<file path="src/rtl/uart_frame_parser.sv">
// Frame parser behind the UART receiver: SOF, LEN, payload, XOR checksum.
// Good payloads are buffered and replayed over ready/valid; errors are one-cycle pulses.
//
// state     | meaning
// ----------+-------------------------------------------------
// S_IDLE    | hunting for SOF, other bytes ignored
// S_LEN     | expecting length byte
// S_PAYLOAD | storing payload bytes into the buffer
// S_CHK     | expecting checksum byte
// S_SEND    | streaming buffered payload, incoming bytes dropped
module uart_frame_parser #(
   parameter int         MAX_LEN     = 16,
   parameter int         TIMEOUT_CYC = 1000,
   parameter logic [7:0] SOF         = 8'hA5
) (
   input  logic       clk,
   input  logic       reset,
   input  logic [7:0] rx_data,
   input  logic       rx_valid,
   output logic [7:0] out_data,
   output logic       out_valid,
   input  logic       out_ready,
   output logic       out_last,
   output logic       err_chk,
   output logic       err_len,
   output logic       err_timeout,
   output logic       overrun
);

   localparam int IW = $clog2(MAX_LEN + 1);
   localparam int AW = (MAX_LEN > 1) ? $clog2(MAX_LEN) : 1;
   localparam int TW = $clog2(TIMEOUT_CYC);

   typedef enum logic [2:0] {
      S_IDLE,
      S_LEN,
      S_PAYLOAD,
      S_CHK,
      S_SEND
   } state_t;

   state_t          state, state_nxt;
   logic [IW-1:0]   len, len_nxt;
   logic [IW-1:0]   wr_idx, wr_idx_nxt;
   logic [IW-1:0]   rd_idx, rd_idx_nxt;
   logic [7:0]      chk, chk_nxt;
   logic [TW-1:0]   tmo_cnt, tmo_cnt_nxt;
   logic            err_chk_nxt, err_len_nxt, err_timeout_nxt, overrun_nxt;
   logic            timed, tmo_hit, buf_we;
   logic [7:0]      buffer [0:MAX_LEN-1];

   assign timed   = (state == S_LEN) || (state == S_PAYLOAD) || (state == S_CHK);
   assign tmo_hit = timed && !rx_valid && (tmo_cnt == TW'(TIMEOUT_CYC - 1));
   assign buf_we  = (state == S_PAYLOAD) && rx_valid;

   assign out_valid = (state == S_SEND);
   assign out_last  = (state == S_SEND) && (rd_idx == len - IW'(1));
   assign out_data  = (state == S_SEND) ? buffer[rd_idx[AW-1:0]] : 8'h00;

   always_comb begin
      state_nxt       = state;
      len_nxt         = len;
      wr_idx_nxt      = wr_idx;
      rd_idx_nxt      = rd_idx;
      chk_nxt         = chk;
      err_chk_nxt     = 1'b0;
      err_len_nxt     = 1'b0;
      err_timeout_nxt = 1'b0;
      overrun_nxt     = 1'b0;
      tmo_cnt_nxt     = '0;

      // counter only runs while a frame is being received; any byte restarts it
      if (timed && !rx_valid && !tmo_hit) tmo_cnt_nxt = tmo_cnt + TW'(1);

      case (state)
         S_IDLE: begin
            if (rx_valid && rx_data == SOF) state_nxt = S_LEN;
         end
         S_LEN: begin
            if (rx_valid) begin
               if (rx_data == 8'h00 || int'(rx_data) > MAX_LEN) begin
                  err_len_nxt = 1'b1;
                  state_nxt   = S_IDLE;
               end else begin
                  len_nxt    = IW'(rx_data);
                  chk_nxt    = rx_data;
                  wr_idx_nxt = '0;
                  state_nxt  = S_PAYLOAD;
               end
            end else if (tmo_hit) begin
               err_timeout_nxt = 1'b1;
               state_nxt       = S_IDLE;
            end
         end
         S_PAYLOAD: begin
            if (rx_valid) begin
               chk_nxt    = chk ^ rx_data;
               wr_idx_nxt = wr_idx + IW'(1);
               if (wr_idx + IW'(1) == len) state_nxt = S_CHK;
            end else if (tmo_hit) begin
               err_timeout_nxt = 1'b1;
               state_nxt       = S_IDLE;
            end
         end
         S_CHK: begin
            if (rx_valid) begin
               if (rx_data == chk) begin
                  rd_idx_nxt = '0;
                  state_nxt  = S_SEND;
               end else begin
                  err_chk_nxt = 1'b1;
                  state_nxt   = S_IDLE;
               end
            end else if (tmo_hit) begin
               err_timeout_nxt = 1'b1;
               state_nxt       = S_IDLE;
            end
         end
         S_SEND: begin
            if (rx_valid) overrun_nxt = 1'b1;
            if (out_ready) begin
               if (rd_idx == len - IW'(1)) state_nxt = S_IDLE;
               else                        rd_idx_nxt = rd_idx + IW'(1);
            end
         end
         default: state_nxt = S_IDLE;
      endcase
   end

   always_ff @(posedge clk) begin
      if (!reset) begin
         state       <= S_IDLE;
         len         <= '0;
         wr_idx      <= '0;
         rd_idx      <= '0;
         chk         <= '0;
         tmo_cnt     <= '0;
         err_chk     <= 1'b0;
         err_len     <= 1'b0;
         err_timeout <= 1'b0;
         overrun     <= 1'b0;
      end else begin
         state       <= state_nxt;
         len         <= len_nxt;
         wr_idx      <= wr_idx_nxt;
         rd_idx      <= rd_idx_nxt;
         chk         <= chk_nxt;
         tmo_cnt     <= tmo_cnt_nxt;
         err_chk     <= err_chk_nxt;
         err_len     <= err_len_nxt;
         err_timeout <= err_timeout_nxt;
         overrun     <= overrun_nxt;
      end
   end

   // payload storage has no reset; it is only read back inside a verified frame
   always_ff @(posedge clk) begin
      if (buf_we) buffer[wr_idx[AW-1:0]] <= rx_data;
   end

endmodule

</file>
<file path="config.mk">
export PLATFORM = asap7
export DESIGN_NAME = uart_frame_parser
export DESIGN_NICKNAME = d
export VERILOG_FILES = /design/src/rtl/uart_frame_parser.sv
export SDC_FILE = /design/constraint.sdc
export NUM_CORES = 1
export LEC_CHECK = 0
export BUFFER_PORTS_ARGS = -buffer_cell BUFx3_ASAP7_75t_R
export CORE_MARGIN = 1.5
export CORE_UTILIZATION = 30
export CORNER = WC
export CTS_CLUSTER_SIZE = 25
export DETAILED_ROUTE_END_ITERATION = 16
export SLEW_MARGIN = 20
export SYNTH_ARGS = -nofsm -noshare
export SYNTH_HDL_FRONTEND = slang
export SYNTH_SLANG_ARGS = --single-unit
</file>
<file path="constraint.sdc">
# times in ps, capacitances in fF
create_clock -name clk -period 590 [get_ports clk]
set_input_delay 59 -clock clk [delete_from_list [all_inputs] [get_ports clk]]
set_output_delay 59 -clock clk [all_outputs]
set_load 1 [all_outputs]
</file>
==> results.tsv, run 1 <==
stage	metric	value	unit
synth	Cells after Synth	993	
synth	number of synthesized register bits	172	
outcome	run status	finished, violations left	
sta	Worst Clk Skew	9.644	ps
synth	XOR/XNOR Fraction of Synth Area	2.538	%
sta	setup violators final	8	
floorplan	die height	23.52	um
grt	first-pass GRT wire length	4.124	mm
routing	Via Count	8435	
power	power per standard cell area	3782	nW/um2
critical_path	crit start category	register	
routing	Via-to-Cell Ratio	7.322	
synth	Unique masters post-synth	37	
clock_tree	CTS tree	built	
synth	post-synth net total	1005	
placed_design	global placer's final weighted congestion	0.5484	
routing	antenna viol nets, final	0	
synth	compound-gate portion of the synthesized area	26.37	%
placed_design	Detailed Place HPWL	1.766	mm
routing	routed length per placed instance	2.420	um
clock_tree	CTS buffer count	17	
layout	Filler cells	1866	
sta	Max-slew headroom	40.82	%
synth	main combinational cell family by area after synthesis	compound AO/OA/AOI/OAI gates	
floorplan	core area	414.4	um2
critical_path	CP endpoint kind	primary output	
grt	largest net degree at the start of global routing	48	
sta	Peak Freq	1.634	GHz
layout	Area Overhead vs Synth	7.995	%
sta	RSZ-0062 raised after global routing	true	
placed_design	Port Buffer Count	25	
sta	Tmin final	612.1	ps
sta	crit share post-route	103.8	%
flow_run	max-cap violations	0	
critical_path	Crit Path Max Fanout	12	
synth	syn_area_per_cell	0.1273	um2
layout	commonest cells after routing, fill and taps aside	DFFHQNx1 (170), AO21x1 (164), NOR2x1 (109)	
routing	final WL	2.788	mm
grt	Tot GR Track Use	5.881	%
power	total power	0.5161	mW
grt	total grt overflow	0	
floorplan	I/O pin cnt	26	
sta	actual slew at the worst max-slew pin	189.4	ps
clock_tree	Worst-Skew Late Latency	129	ps
layout	Layout Utilization	32.93	%
routing	Initial DRT Pass Iterations	3	
synth	total number of yosys warnings	1	
clock_tree	clock-pin slew on the worst setup and hold paths	27	ps
routing	number of DRC markers in iteration 0	197	
synth	Cell Area, Synth	126.4	um2
layout	n_diodes	0	
synth	register area share after synthesis	39.69	%
sta	hold slack final	6.965	ps
outcome	failing checks	negative setup slack	
critical_path	WP data arrival	553	ps
routing	DRC	0	
worst_hold_path	Hold Path Class	primary input to register	
layout	commonest non-fill, non-tap cell in the layout	DFFHQNx1	
critical_path	Crit Path Class	register to primary output	
sta	setup TNS	-146.0	ps
synth	simple-gate share of the synthesized area	24.48	%
clock_tree	Clock Path Buffers	2	
layout	layout cell share with drive strength beyond 1	32.34	%
power	Worst IR Drop VDD	1760	uV
floorplan	Core Rows	75	
layout	Final #Nets	1001	
floorplan	total die area	553.4	um2
power	Leakage	2023	nW
floorplan	initial core utilization	30.49	%
grt	vias in the first global route	7446	
sta	Slew Limit Fails	0	
floorplan	Die Span X	23.52	um
clock_tree	CTS Sinks	172	
clock_tree	H-Tree Depth	4	
sta	Hold Violations, Final	0	
critical_path	Worst EP required	531	ps
clock_tree	root buf cell	BUFx4	
synth	adder-cell share of the synthesized area	0	%
sta	Final Worst Setup Slack	-22.15	ps
-- what timing repair did --
item	4_1_cts	5_1_grt
hold buffers	5	2
gates resized for setup	18	10
setup buffers	3	3
endpoints found under the hold margin	15	16
gates cloned	1	4
endpoints found under the setup margin	8	9
pin swaps	0	5
-- through the flow --
| step | instances | worst slack, ps | cell area [um2] |
|---|---|---|---|
| floorplan | 993 | 137.6 | 126.4 |
| global placement | 1100 | 96.85 | 127.6 |
| detailed placement | 1100 | 96.72 | 127.6 |
| CTS | 1141 | -23.28 | 134.6 |
| global route | 1152 | -41.54 | 136.5 |
| finish | 1152 | -22.15 | 136.5 |
-- logic make-up after synthesis --
| logic type | after synthesis |
|---|---|
| flops | 172 |
| compound gates | 328 |
| xor+xnor | 20 |
| buf+inv | 129 |
| simple gates | 344 |
-- worst paths after layout --
check | startpoint | endpoint | slack [ps] | depth (start not counted)
worst max-delay path | register | out_data[6] | -22 | 9
worst min-delay path | rx_data[6] | buffer[1][6] | 7 | 2
worst max register to register | state[2] | buffer[12][1] | 86 | 5
worst min register to register | buffer[14][4] | buffer[14][4] | 96 | 2
-- worst max-delay path, stage by stage (launching register included) --
cell and delay (ps):
DFFHQNx3 124, BUFx12f 45, BUFx16f 35, AND2x2 30, AO21x1 32, OA21x2 38, OAI21x1 17, OA211x2 46
OA21x2 32, BUFx3 25
-- synth_stat cells (all sizes together) --
cell	number	area [um2]
OA31	2	0.4374
AO211	1	0.2333
AND5	3	0.3499
AO32	2	0.2333
AO22	1	0.1312
DFFHQN	172	50.16
AND4	11	1.123
AO33	1	0.1458
NOR2	110	9.623
INV	47	2.070
NOR3	2	0.3208
AO221	1	0.1458
OR4	9	0.9185
OA211	36	4.199
AOI221	1	0.2041
OAI21	31	3.616
NAND2	69	6.094
AOI211	1	0.1750
OA21	71	7.246
AO31	3	0.6998
OR5	2	0.2624
XOR2	14	2.245
AND2	78	6.998
AND3	30	2.624
OR3	18	1.575
BUF	82	6.678
XNOR2	6	0.9623
AO21	164	14.35
AOI21	13	1.516
OR2	12	1.050
-- metal layers --
| layer | up-vias | wire (um) | global-route usage, % |
|---|---|---|---|
| M7 | - | 0 | 0 |
| M6 | 0 | 0 | 0 |
| M5 | 0 | 26 | 0.9725 |
| M4 | 18 | 204 | 1.701 |
| M3 | 322 | 1282 | 10.82 |
| M2 | 4754 | 1274 | 15.26 |
| M1 | 3341 | - | - |
-- sequential cells by signal (all words and copies together), names as in the netlist, named ones only --
name / count
buffer: 128
tmo_cnt: 10
chk: 8
len: 5
rd_idx: 5
wr_idx: 5
state: 3
err_chk: 1
err_len: 1
err_timeout: 1
overrun: 1
-- report_power, final --
group          switching, mW  internal (mW)
sequential         0.0000117          0.271
clock                  0.114          0.119
combinational        0.00763        0.00285
-- layout make-up --
type	count	area [um2]	area share (%)
Clock buffer	21	3.966	2.906
Clock inverter	11	1.764	1.293
Timing Repair Buffer	59	6.401	4.690
Tap cell	150	4.374	3.205
Sequential cell	172	50.20	36.78
Multi-Input combinational cell	692	67.65	49.57
Inverter	47	2.129	1.560
Power figures use the tool's default switching activity.
==> run 2, diff against run 1 <==
--- a/config.mk
+++ b/config.mk
@@ -6,12 +6,12 @@
 export NUM_CORES = 1
 export LEC_CHECK = 0
 export BUFFER_PORTS_ARGS = -buffer_cell BUFx3_ASAP7_75t_R
-export CORE_MARGIN = 1.5
+export CORE_MARGIN = 2
 export CORE_UTILIZATION = 30
 export CORNER = WC
+export CTS_BUF_LIST = BUFx4_ASAP7_75t_R BUFx8_ASAP7_75t_R
 export CTS_CLUSTER_SIZE = 25
 export DETAILED_ROUTE_END_ITERATION = 16
-export SLEW_MARGIN = 20
 export SYNTH_ARGS = -nofsm -noshare
 export SYNTH_HDL_FRONTEND = slang
 export SYNTH_SLANG_ARGS = --single-unit
==> results.tsv, run 2 (synthesized netlist as in run 1, its figures left out) <==
stage	metric	value	unit
sta	Tmin final	606.1	ps
clock_tree	Worst-Skew Late Latency	122	ps
clock_tree	H-Tree Depth	4	
floorplan	I/O pin cnt	26	
floorplan	Core Rows	75	
clock_tree	CTS Sinks	172	
routing	number of DRC markers in iteration 0	175	
critical_path	Crit path max-delay family	compound AO/OA/AOI/OAI gates	
floorplan	initial core utilization	30.49	%
power	power per standard cell area	3617	nW/um2
sta	Worst Clk Skew	8.666	ps
power	Worst IR Drop VDD	2548	uV
clock_tree	CTS buffer count	17	
sta	Hold Violations, Final	0	
sta	setup violators final	8	
routing	Via-to-Cell Ratio	7.416	
power	total power	0.4926	mW
worst_hold_path	Hold Path Class	primary input to register	
floorplan	die height	24.52	um
routing	routed length per placed instance	2.388	um
flow_run	max-cap violations	0	
layout	Area Overhead vs Synth	7.776	%
clock_tree	Clock Path Buffers	2	
layout	n_diodes	0	
sta	Peak Freq	1.650	GHz
routing	WL M2	1.228	mm
placed_design	Detailed Place HPWL	1.700	mm
sta	Final Worst Setup Slack	-16.14	ps
grt	Tot GR Track Use	5.238	%
critical_path	Worst EP required	531	ps
critical_path	crit start category	register	
sta	hold slack final	7.362	ps
layout	commonest cells after routing, fill and taps aside	DFFHQNx1 (170), AO21x1 (164), NOR2x1 (110)	
outcome	failing checks	negative setup slack	
sta	Max-slew headroom	27.11	%
routing	final WL	2.730	mm
critical_path	CP endpoint kind	primary output	
critical_path	Crit Path Max Fanout	12	
placed_design	pre-CTS setup slack	96.74	ps
floorplan	Die Span X	24.52	um
routing	DRC	0	
critical_path	crit-path cells	BUFx6f -> BUFx10 -> AND2x2 -> AO21x1 -> OA21x2 -> OAI21x1 -> OA211x2 -> OA21x2 -> BUFx3	
power	Leakage	1993	nW
grt	largest net degree at the start of global routing	49	
layout	Final #Nets	992	
sta	Slew Limit Fails	0	
critical_path	Crit Path Class	register to primary output	
layout	layout cell share with drive strength beyond 1	31.62	%
clock_tree	clock-pin slew on the worst setup and hold paths	30	ps
sta	crit share post-route	102.7	%
placed_design	global placer's final weighted congestion	0.5440	
routing	WL M4	219	um
critical_path	cell mode on critical path	OA21x2	
critical_path	WP buf/inv	3	
layout	Largest register FFs	128	
grt	vias in the first global route	7368	
floorplan	core area	414.4	um2
routing	antenna viol nets, final	0	
grt	first-pass GRT wire length	4.047	mm
sta	RSZ-0062 raised after global routing	true	
clock_tree	CTS tree	built	
clock_tree	root buf cell	BUFx4	
critical_path	WP data arrival	547	ps
routing	WL M3	1.251	mm
layout	commonest non-fill, non-tap cell in the layout	DFFHQNx1	
critical_path	critical path's slowest cell	DFFHQNx3	
outcome	run status	finished, violations left	
placed_design	Port Buffer Count	25	
routing	Via Count	8476	
floorplan	total die area	601.4	um2
critical_path	CP max stage delay	122	ps
routing	Initial DRT Pass Iterations	4	
grt	total grt overflow	0	
sta	actual slew at the worst max-slew pin	233.2	ps
[run 2: cell types whose count changed in the layout (fill, tap and decap cells not counted), moves of 2 or more]
cell          change
BUFx10           -18
BUFx8            +18
BUFx2            -10
BUFx6f            +3
CKINVDCx5p33      +2
CKINVDCx6p67      +2
INVx4             +2
INVx5             -2
INVx6             -2
[run 2: power by group]
group          switching [mW]  internal (mW)  total (mW)
logic                 0.00741        0.00272      0.0115
clock network           0.114         0.0963       0.210
registers           0.0000116          0.270       0.271
[run 2: repair_timing]
action                                  CTS  global route
cloned                                    1             4
hold endpoints to repair                 26             0
endpoints found under the setup margin    8             8
hold buffers                              4             0
pin swaps                                 0            11
resized for setup                        18            18
setup buffers                             0             5
[run 2: routing by layer]
layer / part of all wire [%] / GRT usage [%]
M7: 0 / 0
M6: 0 / 0
M5: 1.1 / 0.8707
M4: 8.0 / 1.648
M3: 46 / 9.791
M2: 45 / 13.20
[run 2: final timing paths]
kind,startpoint,end,slack (ps),cells past startpoint
max,register,out_data[1],-16,9
min,reset,overrun,7,2
max reg2reg,state[2],buffer[11][7],90,5
min reg2reg,buffer[14][0],buffer[14][0],98,2
[run 2: area by class of cell]
class | count | area [um2]
clock inverter | 13 | 2.872
inverter | 47 | 2.129
timing repair buffer | 50 | 5.730
tap | 150 | 4.374
clock buffer | 19 | 3.251
fill | 1856 | 278.2
multi-input combinational | 692 | 67.65
sequential | 172 | 50.20
[run 2: metrics by stage]
stage	instance area, um2	utilization (%)	instances	setup TNS (ps)
after floorplan	126.4	-	993	0
after detailed placement	127.3	30.72	1097	0
after CTS	134.4	32.44	1134	-84.79
after global placement	127.3	30.72	1097	0
after global routing	136.2	32.87	1143	-256.3
final	136.2	32.87	1143	-97.36
==> run 3, diff against run 2 <==
--- a/config.mk
+++ b/config.mk
@@ -6,12 +6,15 @@
 export NUM_CORES = 1
 export LEC_CHECK = 0
 export BUFFER_PORTS_ARGS = -buffer_cell BUFx3_ASAP7_75t_R
+export CAP_MARGIN = 5
 export CORE_MARGIN = 2
 export CORE_UTILIZATION = 30
 export CORNER = WC
 export CTS_BUF_LIST = BUFx4_ASAP7_75t_R BUFx8_ASAP7_75t_R
 export CTS_CLUSTER_SIZE = 25
 export DETAILED_ROUTE_END_ITERATION = 16
+export HOLD_SLACK_MARGIN = 2.0
 export SYNTH_ARGS = -nofsm -noshare
 export SYNTH_HDL_FRONTEND = slang
 export SYNTH_SLANG_ARGS = --single-unit
+export TNS_END_PERCENT = 20
==> results.tsv, run 3 (synthesized netlist as in run 1, its figures left out) <==
stage	metric	value	unit
clock_tree	Clock Path Buffers	2	
layout	Layout Utilization	32.76	%
critical_path	Critical R2R Capture	buffer[11][7]	
critical_path	crit path capture	out_data[0]	
critical_path	critical path's slowest cell	DFFHQNx3	
sta	hold slack final	8.275	ps
critical_path	CP max stage delay	117	ps
critical_path	reg2reg setup slack	88	ps
sta	Tmin final	595.6	ps
critical_path	cells on worst reg2reg path	5	
outcome	failing checks	negative setup slack	
clock_tree	H-Tree Depth	4	
sta	Final Worst Setup Slack	-5.626	ps
critical_path	cell mode on critical path	OA21x2	
critical_path	reg-to-reg startpoint	state[2]	
routing	routed length per placed instance	2.390	um
routing	DRC	0	
critical_path	crit-path cells	BUFx6f -> BUFx16f -> AND2x2 -> AO21x1 -> OA21x2 -> OAI21x1 -> OA211x2 -> OA21x2 -> BUFx3	
sta	Peak Freq	1.679	GHz
placed_design	Detailed Place HPWL	1.700	mm
clock_tree	Worst-Skew Late Latency	121	ps
floorplan	Core Rows	75	
worst_hold_path	Hold Path Class	primary input to register	
clock_tree	CTS Sinks	172	
sta	RSZ-0062 raised after global routing	true	
placed_design	global placer's final weighted congestion	0.5440	
floorplan	die height	24.52	um
layout	commonest non-fill, non-tap cell in the layout	DFFHQNx1	
routing	number of DRC markers in iteration 0	176	
routing	final WL	2.727	mm
sta	crit share post-route	101.0	%
sta	setup violators final	8	
critical_path	CP endpoint kind	primary output	
floorplan	core area	414.4	um2
sta	Worst Clk Skew	9.136	ps
layout	Filler cells	1868	
layout	commonest cells after routing, fill and taps aside	DFFHQNx1 (170), AO21x1 (164), NOR2x1 (110)	
power	Leakage	1977	nW
sta	Slew Limit Fails	0	
placed_design	Cells after DPL	1097	
power	power per standard cell area	3630	nW/um2
clock_tree	root buf cell	BUFx4	
grt	vias in the first global route	7368	
power	Worst IR Drop VDD	2561	uV
routing	Initial DRT Pass Iterations	3	
flow_run	max-cap violations	0	
critical_path	Crit Path Max Fanout	24	
placed_design	pre-CTS setup slack	96.74	ps
grt	largest net degree at the start of global routing	49	
critical_path	Worst EP required	531	ps
sta	Max-slew headroom	26.93	%
sta	Hold Violations, Final	0	
grt	total grt overflow	0	
critical_path	Crit Path Class	register to primary output	
floorplan	Die Span X	24.52	um
outcome	run status	finished, violations left	
routing	antenna viol nets, final	0	
grt	Tot GR Track Use	5.238	%
floorplan	total die area	601.4	um2
placed_design	Port Buffer Count	25	
floorplan	I/O pin cnt	26	
layout	layout cell share with drive strength beyond 1	31.48	%
sta	actual slew at the worst max-slew pin	233.8	ps
critical_path	WP data arrival	537	ps
sta	setup TNS	-36.80	ps
layout	n_diodes	0	
routing	Via-to-Cell Ratio	7.439	
critical_path	crit start category	register	
layout	Final #Nets	990	
layout	Non-Filler Instances	1141	
routing	Via Count	8488	
layout	Largest register FFs	128	
layout	Area Overhead vs Synth	7.442	%
clock_tree	clock-pin slew on the worst setup and hold paths	30	ps
clock_tree	CTS tree	built	
floorplan	initial core utilization	30.49	%
grt	first-pass GRT wire length	4.047	mm
clock_tree	CTS buffer count	17	
## run 3: cell type report
class,count,area (um2),share of cell area [%]
flip-flops and latches,172,50.20,36.97
inverters,47,2.158,1.589
well taps,150,4.374,3.221
repair buffers,48,5.220,3.844
clock inverters,13,2.872,2.115
clock buffers,19,3.251,2.394
multi-input cells,692,67.71,49.87
## run 3: power by group
part,internal [mW],switching (mW)
clock,0.0962,0.114
combinational,0.00272,0.00747
sequential,0.270,0.0000118
## run 3: critical path, delay by kind of cell, from the launching register on
family | cells | cell delay (ps)
buffers and inverters | 3 | 101
AND/OR/NAND/NOR | 1 | 35
flip-flops | 1 | 117
AO/OA/AOI/OAI | 5 | 156
## run 3: worst min-delay path by stage
stage,from,endpoint,slack (ps),cells past startpoint
2_1_floorplan,rx_valid,overrun,89,2
3_5_place_dp,buffer[14][4],buffer[14][4],96,2
5_1_grt,reset,overrun,2,2
6_report,reset,overrun,8,2
4_1_cts,reset,overrun,3,2
3_3_place_gp,buffer[14][0],buffer[14][0],97,2
## run 3: per-stage QoR
step	area, um2	total power, mW
after global routing	135.8	0.5038
after CTS	134.4	0.4951
after detailed placement	127.3	0.2924
after floorplan	126.4	0.2897
final	135.8	0.4929
after global placement	127.3	0.2924
## run 3: layer usage
| layer | vias to the layer above | global-route usage (%) | wire length, um |
|---|---|---|---|
| M1 | 3319 | - | - |
| M2 | 4792 | 13.20 | 1237 |
| M7 | - | 0 | 0 |
| M4 | 25 | 1.648 | 208 |
| M5 | 0 | 0.8707 | 32 |
| M6 | 0 | 0 | 0 |
| M3 | 352 | 9.791 | 1248 |
## run 3: timing repair
action / 4_1_cts / 5_1_grt
pin swaps: 0 / 12
gates cloned: 1 / 4
setup buffers: 0 / 3
endpoints found under the hold margin: 29 / 0
resized for setup: 18 / 14
hold buffers: 4 / 0
endpoints found under the setup margin: 8 / 8
